<file path="src/rtl/reg_dump_tx_pkg.sv">
// reg_dump_tx_pkg: FSM state encodings and serial frame levels shared by the register dump transmitter.
package reg_dump_tx_pkg;
    localparam logic [2:0] S_IDLE  = 3'd0;
    localparam logic [2:0] S_FETCH = 3'd1;
    localparam logic [2:0] S_START = 3'd2;
    localparam logic [2:0] S_DATA  = 3'd3;
    localparam logic [2:0] S_STOP  = 3'd4;
    localparam logic [2:0] S_DONE  = 3'd5;
    localparam logic START_BIT = 1'b0;
    localparam logic STOP_BIT  = 1'b1;
endpackage

</file>
<file path="src/rtl/reg_dump_tx_baud_tick_gen.sv">
// baud_tick_gen: counts 0..CLKS_PER_BIT-1 and flags the last cycle of each bit period.
module baud_tick_gen #(
    parameter int CLKS_PER_BIT = 16
) (
    input  logic clk,
    input  logic rst,
    input  logic clr_i,
    output logic tick_o
);
    localparam int CNT_W = $clog2(CLKS_PER_BIT);
    logic [CNT_W-1:0] cnt_q, cnt_d;
    assign tick_o = cnt_q == CNT_W'(CLKS_PER_BIT - 1);
    assign cnt_d  = (clr_i || tick_o) ? '0 : cnt_q + 1'b1;
    always_ff @(posedge clk or posedge rst) begin
        if (rst) cnt_q <= '0;
        else     cnt_q <= cnt_d;
    end
endmodule

</file>
<file path="src/rtl/reg_dump_tx.sv">
// reg_dump_tx: walks the register bank read port and sends each register as a UART frame on tx.
module reg_dump_tx
    import reg_dump_tx_pkg::*;
#(
    parameter int DATA_W       = 8,
    parameter int ADDR_W       = 3,
    parameter int NUM_REGS     = 8,
    parameter int CLKS_PER_BIT = 16
) (
    input  logic              clk,
    input  logic              rst,
    input  logic              start,
    output logic [ADDR_W-1:0] ra,
    input  logic [DATA_W-1:0] rd,
    output logic              tx,
    output logic              busy,
    output logic              done
);
    localparam int BIT_W = (DATA_W > 1) ? $clog2(DATA_W) : 1;
    localparam logic [BIT_W-1:0]  LAST_BIT = BIT_W'(DATA_W - 1);
    localparam logic [ADDR_W-1:0] LAST_IDX = ADDR_W'(NUM_REGS - 1);
    logic [2:0]        state_q, state_d;
    logic [ADDR_W-1:0] idx_q, idx_d, ra_q, ra_d;
    logic [BIT_W-1:0]  bit_q, bit_d;
    logic [DATA_W-1:0] shift_q, shift_d;
    logic              tx_q, tx_d, busy_q, busy_d, done_q, done_d;
    logic              tick, enter;
    assign enter = state_d != state_q;
    baud_tick_gen #(.CLKS_PER_BIT(CLKS_PER_BIT)) u_baud (
        .clk   (clk),
        .rst   (rst),
        .clr_i (enter),
        .tick_o(tick)
    );
    always_comb begin
        state_d = state_q;
        idx_d   = idx_q;
        case (state_q)
            S_IDLE: begin
                idx_d = '0;
                if (start) state_d = S_FETCH;
            end
            S_FETCH: state_d = S_START;
            S_START: if (tick) state_d = S_DATA;
            S_DATA:  if (tick && bit_q == LAST_BIT) state_d = S_STOP;
            S_STOP: begin
                if (tick) begin
                    state_d = (idx_q == LAST_IDX) ? S_DONE : S_FETCH;
                    idx_d   = (idx_q == LAST_IDX) ? idx_q : idx_q + 1'b1;
                end
            end
            S_DONE: begin
                state_d = S_IDLE;
                idx_d   = '0;
            end
            default: state_d = S_IDLE;
        endcase
    end
    // Outputs are registered from the next state so tx/ra/busy/done never glitch.
    always_comb begin
        shift_d = (state_q == S_FETCH) ? rd :
                  (state_q == S_DATA && tick && !enter) ? shift_q >> 1 : shift_q;
        bit_d   = enter ? '0 : (state_q == S_DATA && tick) ? bit_q + 1'b1 : bit_q;
        ra_d    = (state_d == S_FETCH && enter) ? idx_d : (state_q == S_DONE) ? '0 : ra_q;
        tx_d    = (state_d == S_START) ? START_BIT : (state_d == S_DATA) ? shift_d[0] : STOP_BIT;
        busy_d  = state_d != S_IDLE;
        done_d  = state_d == S_DONE;
    end
    always_ff @(posedge clk or posedge rst) begin
        if (rst) begin
            state_q <= S_IDLE;
            idx_q   <= '0;
            bit_q   <= '0;
            shift_q <= '0;
            ra_q    <= '0;
            tx_q    <= STOP_BIT;
            busy_q  <= 1'b0;
            done_q  <= 1'b0;
        end else begin
            state_q <= state_d;
            idx_q   <= idx_d;
            bit_q   <= bit_d;
            shift_q <= shift_d;
            ra_q    <= ra_d;
            tx_q    <= tx_d;
            busy_q  <= busy_d;
            done_q  <= done_d;
        end
    end
    assign ra   = ra_q;
    assign tx   = tx_q;
    assign busy = busy_q;
    assign done = done_q;
endmodule

</file>
<file path="config.mk">
export PLATFORM = asap7
export DESIGN_NAME = reg_dump_tx
export DESIGN_NICKNAME = d
export VERILOG_FILES = /design/src/rtl/reg_dump_tx_pkg.sv /design/src/rtl/reg_dump_tx_baud_tick_gen.sv /design/src/rtl/reg_dump_tx.sv
export SDC_FILE = /design/constraint.sdc
export NUM_CORES = 1
export LEC_CHECK = 0
export BUFFER_PORTS_ARGS = -buffer_cell BUFx2_ASAP7_75t_R
export CORE_ASPECT_RATIO = 1.25
export CORE_MARGIN = 1.2
export CORE_UTILIZATION = 55
export CORNER = TC
export CTS_BUF_LIST = BUFx8_ASAP7_75t_R
export DETAILED_ROUTE_END_ITERATION = 10
export GPL_TIMING_DRIVEN = 1
export PLACE_DENSITY = 0.73
export RECOVER_POWER = 25
export REMOVE_ABC_BUFFERS = 1
export SLEW_MARGIN = 40
export SYNTH_ARGS = -nofsm -noshare
export SYNTH_HDL_FRONTEND = slang
export SYNTH_SLANG_ARGS = --single-unit
</file>
<file path="constraint.sdc">
# times in ps, capacitances in fF
create_clock -name clk -period 390 [get_ports clk]
set_input_delay 58.5 -clock clk [delete_from_list [all_inputs] [get_ports clk]]
set_output_delay 58.5 -clock clk [all_outputs]
set_load 1 [all_outputs]
</file>
==> results of run 1 <==
[cell usage in the layout, fill, tap and decap left out, types with 2 or more instances in the layout]
cell          n
DFFASRHQNx1  27
TIEHIx1      27
INVx1        18
BUFx2        17
NOR2x1       14
AND2x2        8
AO21x1        7
AO221x1       7
AND3x1        6
NAND2x1       6
OR3x1         5
OA21x2        5
OAI21x1       5
OR4x1         3
XOR2x2        3
OA211x2       3
BUFx8         3
INVx2         2
NOR3x1        2
AO32x1        2
OR5x1         2
[per-layer routing]
| layer | vias up | global-route usage (%) | wire (µm) |
|---|---|---|---|
| M1 | 528 | - | - |
| M2 | 757 | 12.45 | 118 |
| M3 | 70 | 11.53 | 162 |
| M4 | 12 | 1.797 | 28 |
| M5 | 0 | 2.337 | 16 |
| M6 | 0 | 0 | 0 |
| M7 | - | 0 | 0 |
[worst paths after layout]
kind / from / to / slack, ps / cells after the start
worst max-delay path: u_baud.cnt_q[0] / shift_q[0] / 67 / 5
worst min-delay path: rst / shift_q[6] / 30 / 2
worst max register to register: u_baud.cnt_q[0] / shift_q[0] / 67 / 5
worst min register to register: shift_q[1] / shift_q[1] / 75 / 2
max in group asynchronous: rst / ra[0] / 273 / 3
min in group clk: rd[7] / shift_q[7] / 34 / 2
[area by class of cell]
cell class,instances,area [µm²]
Clock inverter,1,0.05832
Inverter,19,0.8456
Tie cell,27,1.181
Sequential cell,27,10.24
Tap cell,50,1.458
Multi-Input combinational cell,86,9.113
Fill cell,206,12.52
Timing Repair Buffer,17,1.239
Clock buffer,3,0.5249
[state kept, by name, summed over array words and instances, names as in the netlist]
name          count
idx_q             3
tx                1
ra                3
done              1
busy              1
u_baud.cnt_q      4
shift_q           8
state_q           3
bit_q             3
[report_power, final]
part | total [mW] | switching [mW] | leakage, nW | internal (mW)
clock | 0.0512 | 0.0242 | 0.767 | 0.0270
combinational | 0.00769 | 0.00487 | 11.9 | 0.00281
sequential | 0.0550 | 0.000645 | 4.35 | 0.0543
[critical path, delay by kind of cell (launching register included)]
kind | cells | cell delay (ps)
AO/OA/AOI/OAI | 2 | 45
AND/OR/NAND/NOR | 3 | 176
flip-flops | 1 | 83
[kinds of logic after synthesis]
family,synth area share [%]
flip-flops,48.15
other,0.2058
buffers and inverters,8.779
AO/OA/AOI/OAI,18.18
AND/OR/NAND/NOR,22.43
XOR/XNOR,2.263
[synthesized netlist by cell type]
cell / instances
AO21x1: 7
NOR3x1: 2
OA21x2: 5
OR5x1: 2
BUFx2: 4
TIEHIx1: 1
AOI21x1: 1
NAND2x1: 6
AND3x1: 6
AND2x2: 8
OR3x1: 5
OR4x1: 3
NOR2x1: 14
XOR2x2: 3
BUFx3: 2
AO32x2: 1
AO32x1: 2
OAI21x1: 5
OA211x2: 3
AND2x4: 1
DFFASRHQNx1: 27
NAND2x2: 1
BUFx6f: 3
BUFx4f: 1
AO22x1: 1
OR2x2: 1
AO221x1: 7
AOI211x1: 1
INVx2: 1
INVx1: 18
OR2x4: 1
[metrics by stage]
stage	util, %	area (µm²)	hold WS, ps
2_1_floorplan	-	21.37	67.25
3_3_place_gp	64.78	24.09	75.09
3_5_place_dp	64.78	24.09	75.23
5_1_grt	66.31	24.65	30.57
4_1_cts	66.35	24.67	29.88
6_report	66.31	24.65	30.40
==> metrics, run 1 <==
post-synthesis cell count=roughly 140; Bufs on Longest Clock Path=2; CP max-delay cell=DFFASRHQNx1; CP startpoint kind=flop; setup slack after placement=70.44 ps; Initial Utilization=57.18%; DR DRC count=0; Max Fclk=3.093 GHz; hold_buf cts=0; worst vdd ir=0.003324 V; Crit path largest cell delay=83 ps; top-area cell type share of the netlist area=48.15%; setup ws final=66.72 ps; total power=~0.11 mW; area of the core=37.18 µm²; largest cells by area after synthesis=DFFASRHQNx1 48%, NOR2x1 5.8%, AO221x1 4.8%, INVx1 3.7%, AND2x2 3.3%; Hold Crit Class=primary input to asynchronous set/reset pin; clock latency at the later pin of the worst-skew pair=46 ps; std cell rows=25; final setup vio count=0; # diodes=0; clock-pin slew on the worst setup and hold paths=around 18 ps; number of vias per cell=~5.9; Max Slew Vio Count=0; Rel. slew slack=70.24%; Total Neg Setup Slack=0 ps; Area growth syn-to-layout=15.98%; DRT Pass-1 Iters=2; cts repair resizes=0; I/O pins=17; Synth warnings=1; final wirelength=325 µm; outcome=complete, no violations; Final period util=approximately 83%; routability cong.=approximately 0.50; Worst Clk Skew=1.895 ps; synth unique cells=31; DR iter-0 viols=31; leakage power=17.02 nW; total number of vias=1367; GRT overflow=0; H-tree depth=1; Clock Sinks=27; Inserted Clock Buffers=3; GRT Total Usage=5.762%; CTS tree=done; PD cells=4620 nW/µm²; root buf cell=BUFx8; Hold Violations, Final=0; Period minus WS final=323.3 ps; Seq/Total Area, Yosys=approximately half; die width=about 8 µm; ANT nets after route=0; vias in the first global route=~1.3k; wire per inst=~1.4 µm; Critical Path Fanout Max=10; CP cell instances=OR4x1 -> OR4x1 -> NAND2x1 -> OA21x2 -> AO21x1; final non-filler cell total=230; Final Net Count=192; Setup CP Type=flop to flop; RSZ-0062 raised after global routing=no; largest area contributor in the netlist=DFFASRHQNx1; Detail Placement HPWL=roughly 250 µm; post-placement cell count=approximately 230; Most common cell on crit path=OR4x1; fraction of layout instances using a drive strength above 1=25.56%; CP endpoint kind=flop; number of synthesized register bits=27; Least-Margin Pin Slew=95.22 ps; Critical Path RT=419 ps; Port Buffers=16; syn avg cell area=roughly 0.15 µm²; first-pass GRT wire length=~560 µm; largest net degree at the start of global routing=18; DIE AREA=74.43 µm²; Worst Path Arrival=353 ps; setup bufs post-CTS=0; post-synthesis cell area=21.26 µm²; die height=between 9 and 10 µm; # Max-Cap Violations=0
(Power assumes the default switching activity.)
==> run 2: changes to the inputs <==
- CORE_UTILIZATION: 55 -> 54
- PLACE_DENSITY: 0.73 -> 0.75
- clock period: 390 -> 290 ps (I/O delays scaled with it)
==> run 2 against run 1 <==
First-iteration DRC count grew 6.5%. Critical path depth up 1. Combinational power grew 35%. Worst hold slack lost 13 ps. Count of clock-buffer cells in the layout unchanged. Setup slack lost 43 ps. Clock skew rose by 0.59 ps. Maximum frequency up 21%. Largest cell class unchanged. Via count grew 6.1%. Die area up 1.3%.
==> metrics, run 2 (synthesis gave the netlist of run 1 again) <==
Final Net Count=203 (+5.7%); Detail Placement HPWL=275.8 µm (+9.8%); reg2reg start=u_baud.cnt_q[3]; Setup crit start=u_baud.cnt_q[3]; Bufs on Longest Clock Path=2 (unchanged); # diodes=0 (unchanged); Critical Path RT=321 ps (-98 ps); die width=8.011 µm (+0.64%); flop-to-flop setup slack=24 ps (-43 ps); PD cells=6119 nW/µm² (+32%); Least-Margin Pin Slew=119.3 ps (+24.05 ps); first-pass GRT wire length=598 µm (+6.2%); ANT nets after route=0 (unchanged); post-placement cell count=237 (+4.9%); Detail Route M4 WL=31 µm (+11%); CTS tree=done; WL M2=116 µm (-1.7%); die height=9.414 µm (+0.68%); GRT Total Usage=5.900% (+0.14 points); Setup CP Type=flop to flop; DR DRC count=0 (unchanged); largest net degree at the start of global routing=17 (-1); Fillers=210 (+1.9%); I/O pins=17 (unchanged); H-tree depth=1 (unchanged); GRT overflow=0 (unchanged); cts repair resizes=0 (unchanged); setup bufs post-CTS=0 (unchanged); std cell rows=25 (unchanged); CP startpoint kind=flop; Final period util=91.82% (+8.9 points); worst vdd ir=0.004259 V (+28%); DRT Pass-1 Iters=4 (+2); leakage power=19.35 nW (+14%); Initial Utilization=56.62% (-0.56 points); Hold Crit Class=primary input to flop; final non-filler cell total=241 (+4.8%); routability cong.=0.5064 (+1.9%); Regs by FF count=shift_q x8, u_baud.cnt_q x4; Hold Violations, Final=0 (unchanged); DIE AREA=75.42 µm² (+1.3%); clock-pin slew on the worst setup and hold paths=19 ps (about the same); RSZ-0062 raised after global routing=no; clock latency at the later pin of the worst-skew pair=47 ps (about the same); Worst Path Arrival=297 ps (-55 ps); total number of vias=1451 (+6.1%); Period minus WS final=266.3 ps (-57.01 ps); root buf cell=BUFx8; routed length on M3=182 µm (+12%); Max Fclk=3.755 GHz (+21%); worst r2r dst=ra[2]; Largest register FFs=8 (unchanged); final setup vio count=0 (unchanged); Reg with most FFs=shift_q; depth of the most critical reg-to-reg path=6 (+1); area of the core=37.54 µm² (+0.98%); # Max-Cap Violations=0 (unchanged); Clock Sinks=27 (unchanged); hold_buf cts=0 (unchanged); Worst Clk Skew=2.482 ps (+0.5870 ps); most frequent cells in the layout=27 x DFFASRHQNx1, 27 x TIEHIx1, 18 x INVx1; fraction of layout instances using a drive strength above 1=29.84% (+4.3 points); Port Buffers=16 (unchanged); vias in the first global route=1422 (+5.9%); area taken by multi-input logic gates=9.113 µm² (unchanged); outcome=complete, no violations; Area growth syn-to-layout=20.64%; Max Slew Vio Count=0 (unchanged); FF+latch area=10.24 µm² (unchanged); CP endpoint=ra[2]; WHS=17.34 ps (-13.06 ps); Rel. slew slack=62.73% (-7.5 points); Inserted Clock Buffers=3 (unchanged); number of vias per cell=6.021 (+1.3%); wire per inst=1.432 µm (+1.3%); DR iter-0 viols=33 (+6.5%); Critical Path Fanout Max=6 (-4); final wirelength=345 µm (+6.2%); CP endpoint kind=flop
run 2: cell count changes in the layout (fill, tap and decap cells not counted):
cell,change
BUFx3,+11
INVx2,-1
INVx4,+1
run 2: critical path, stage by stage, from the launching register on:
cell	delay [ps]
DFFASRHQNx1	62
OR4x1	51
BUFx3	30
OA211x2	36
AOI21x1	25
AND3x1	29
AO21x1	16
run 2: final cells by class:
class                   instances  share of cell area (%)
clock buffers                   3                   2.047
clock inverters                 1                  0.3411
inverters                      19                   3.297
multi-input cells              86                   35.53
flip-flops and latches         27                   39.91
well taps                      50                   5.685
tie cells                      27                   4.605
repair buffers                 28                   8.584
run 2: report_power, final:
group | internal (mW) | switching (mW) | leakage, nW
logic | 0.00378 | 0.00659 | 14.2
registers | 0.0730 | 0.000824 | 4.35
clock network | 0.0371 | 0.0356 | 0.819
run 2: worst min path at each step:
stage / cells past startpoint / to / slack (ps) / start
2_1_floorplan: 1 / shift_q[7] / 52 / rd[7]
3_3_place_gp: 2 / shift_q[7] / 70 / rd[7]
3_5_place_dp: 2 / shift_q[7] / 70 / rd[7]
4_1_cts: 2 / shift_q[7] / 17 / rd[7]
5_1_grt: 2 / shift_q[7] / 16 / rd[7]
6_report: 2 / shift_q[7] / 17 / rd[7]
run 2: per-layer routing:
metal	track usage (%)	share of wire, %	vias to the layer above
M5	2.042	4.1	0
M2	11.56	34	782
M7	0	0	-
M4	1.328	9.0	13
M3	13.43	53	106
M6	0	0	0
M1	-	-	550
run 2: stage by stage:
| step | setup WS (ps) | util, % | TNS, ps | power (mW) | cell area (µm²) |
|---|---|---|---|---|---|
| 2_1_floorplan | -10.17 | - | -22.25 | 0.08248 | 21.37 |
| 3_3_place_gp | 27.64 | 66.72 | 0 | 0.08593 | 25.05 |
| 3_5_place_dp | 25.46 | 66.72 | 0 | 0.08616 | 25.05 |
| 4_1_cts | 23.24 | 68.35 | 0 | 0.1577 | 25.66 |
| 5_1_grt | 13.41 | 68.31 | 0 | 0.1617 | 25.65 |
| 6_report | 23.72 | 68.31 | 0 | 0.1569 | 25.65 |
==> run 3: changes to the inputs <==
- CELL_PAD_IN_SITES_DETAIL_PLACEMENT: default -> 0
- CELL_PAD_IN_SITES_GLOBAL_PLACEMENT: default -> 2
- CORE_UTILIZATION: 54 -> 37
- GPL_TIMING_DRIVEN: 1 -> 0
- PLACE_DENSITY: 0.75 -> 0.74
==> run 3 against run 2 <==
Clock skew up 0.14 ps. Total power up 1.7%. Clock power up 4.3%. Critical path type unchanged. Highest routed layer unchanged.
==> metrics, run 3 (synthesis gave the netlist of run 1 again) <==
# diodes=0 (unchanged); setup slack after placement=-33.67 ps (-59.13 ps); ANT nets after route=0 (unchanged); root buf cell=BUFx8; post-placement cell count=235 (-0.84%); Least-Margin Pin Slew=222.5 ps (+103.2 ps); clock-pin slew on the worst setup and hold paths=20 ps (about the same); Critical Path RT=321 ps (about the same); routability cong.=0.4855 (-4.1%); wire per inst=1.401 µm (-2.1%); Worst Clk Skew=2.626 ps (+0.1441 ps); part of the power in combinational logic=6.3% (-0.3 points); Reg with most FFs=shift_q; Clock Sinks=27 (unchanged); # Max-Cap Violations=0 (unchanged); Regs by FF count=shift_q x8, u_baud.cnt_q x4; Port Buffers=16 (unchanged); RSZ-0062 raised after global routing=no; vias in the first global route=1327 (-6.7%); hold_buf cts=0 (unchanged); PD cells=6189 nW/µm² (+1.1%); Period minus WS final=282.1 ps (+15.80 ps); Int Pwr=0.1146 mW (+0.59%); Total Neg Setup Slack=0 ps (unchanged); CTS tree=done; leakage power=19.23 nW (-0.62%); Max Slew Vio Count=0 (unchanged); GRT Total Usage=4.529% (-1.4 points); DRT Pass-1 Iters=3 (-1); die height=10.87 µm (+16%); Worst Path Arrival=314 ps (+16 ps); clock latency at the later pin of the worst-skew pair=48 ps (about the same); final setup vio count=0 (unchanged); GRT overflow=0 (unchanged); final non-filler cell total=247 (+2.5%); Max Fclk=3.545 GHz (-5.6%); Inserted Clock Buffers=3 (unchanged); I/O pins=17 (unchanged); DR DRC count=0 (unchanged); P_sw=0.04494 mW (+4.5%); Detail Placement HPWL=255.6 µm (-7.3%); largest net degree at the start of global routing=28 (+11); std cell rows=30 (+20%); Clk network pwr share=47.5% (+1.1 points); total power=0.1595 mW (+1.7%); Setup CP Type=flop to flop; Seq pwr share=46.2% (-0.8 points); Hold Crit Class=primary input to flop; setup ws final=7.925 ps (-15.80 ps); CP endpoint kind=flop; Area growth syn-to-layout=21.26%; total number of vias=1371 (-5.5%); Final period util=97.27% (+5.4 points); DIE AREA=99.81 µm² (+32%); Rel. slew slack=30.47% (-32 points); first-pass GRT wire length=612 µm (+2.3%); Bufs on Longest Clock Path=2 (unchanged); final wirelength=346 µm (+0.29%); H-tree depth=1 (unchanged); area of the core=54.24 µm² (+44%); Largest register FFs=8 (unchanged); fraction of layout instances using a drive strength above 1=29.41% (-0.43 points); Critical Path Fanout Max=9 (+3); CP startpoint kind=flop; outcome=complete, no violations; worst vdd ir=0.002196 V (-48%); DR iter-0 viols=30 (-9.1%); Switching Share=28.17% (+0.76 points); Hold Violations, Final=0 (unchanged); Initial Utilization=39.19% (-17 points); number of vias per cell=5.551 (-7.8%); most frequent cells in the layout=27 x DFFASRHQNx1, 27 x TIEHIx1, 18 x INVx1; Final Net Count=199 (-2.0%); die width=9.179 µm (+15%)
==> run 3: cell types whose count changed in the layout (fill, tap and decap cells not counted) <==
cell	delta
INVx6	+1
OR4x2	+2
OR4x1	-2
BUFx6f	+2
BUFx2	-1
INVx4	-1
BUFx3	-5
==> run 3: metal layers <==
metal,share of wire (%),wire [µm],GRT usage [%]
M2,42,145,10.31
M3,49,171,8.919
M4,5.2,18,1.120
M5,3.2,11,1.652
M6,0,0,0
M7,0,0,0
==> run 3: timing repair <==
| item | CTS | global route |
|---|---|---|
| setup endpoints to repair | 12 | 2 |
| setup buffers | 6 | 2 |
| cloned | 0 | 0 |
| gates resized for setup | 2 | 0 |
| pin swaps | 1 | 0 |
| endpoints found under the hold margin | 0 | 0 |
==> run 3: power by group through the flow <==
| stage | clock (mW) | combinational [mW] | sequential [mW] |
|---|---|---|---|
| 2_1_floorplan | 0 | 0.00673 | 0.0757 |
| 3_3_place_gp | 0 | 0.00983 | 0.0758 |
| 3_5_place_dp | 0 | 0.00998 | 0.0758 |
| 4_1_cts | 0.0773 | 0.0100 | 0.0738 |
| 5_1_grt | 0.0810 | 0.0109 | 0.0738 |
| 6_report | 0.0758 | 0.00998 | 0.0737 |
==> run 3: final timing paths <==
kind	startpoint	to	slack [ps]	cells after the start
setup / recovery	u_baud.cnt_q[3]	bit_q[2]	8	5
hold / removal	rd[7]	shift_q[7]	16	2
setup reg to reg	u_baud.cnt_q[3]	bit_q[2]	8	5
hold reg to reg	shift_q[1]	shift_q[1]	75	2
max in group asynchronous	rst	tx	155	2
min in group asynchronous	rst	shift_q[1]	49	2
==> run 3: worst max-delay path: stages, from the launching register on <==
cell and delay (ps):
DFFASRHQNx1 63, OR4x2 64, OR3x1 44, OR3x1 37, XOR2x2 36, AND2x2 19
==> run 3: per-stage QoR <==
| stage | hold WS, ps | instance area, µm² | utilization, % |
|---|---|---|---|
| after global routing | 16.89 | 25.78 | 47.53 |
| after detailed placement | 69.70 | 24.30 | 44.81 |
| final | 15.90 | 25.78 | 47.53 |
| after global placement | 69.48 | 24.29 | 44.78 |
| after floorplan | 52.25 | 21.37 | - |
| after CTS | 15.99 | 25.56 | 47.12 |
==> run 3: cell type report <==
class / instances / area, µm²
Clock buffer: 3 / 0.5249
Clock inverter: 1 / 0.1166
Fill cell: 298 / 28.46
Inverter: 19 / 0.8456
Multi-Input combinational cell: 86 / 9.142
Sequential cell: 27 / 10.24
Tap cell: 60 / 1.750
Tie cell: 27 / 1.181
Timing Repair Buffer: 24 / 1.983
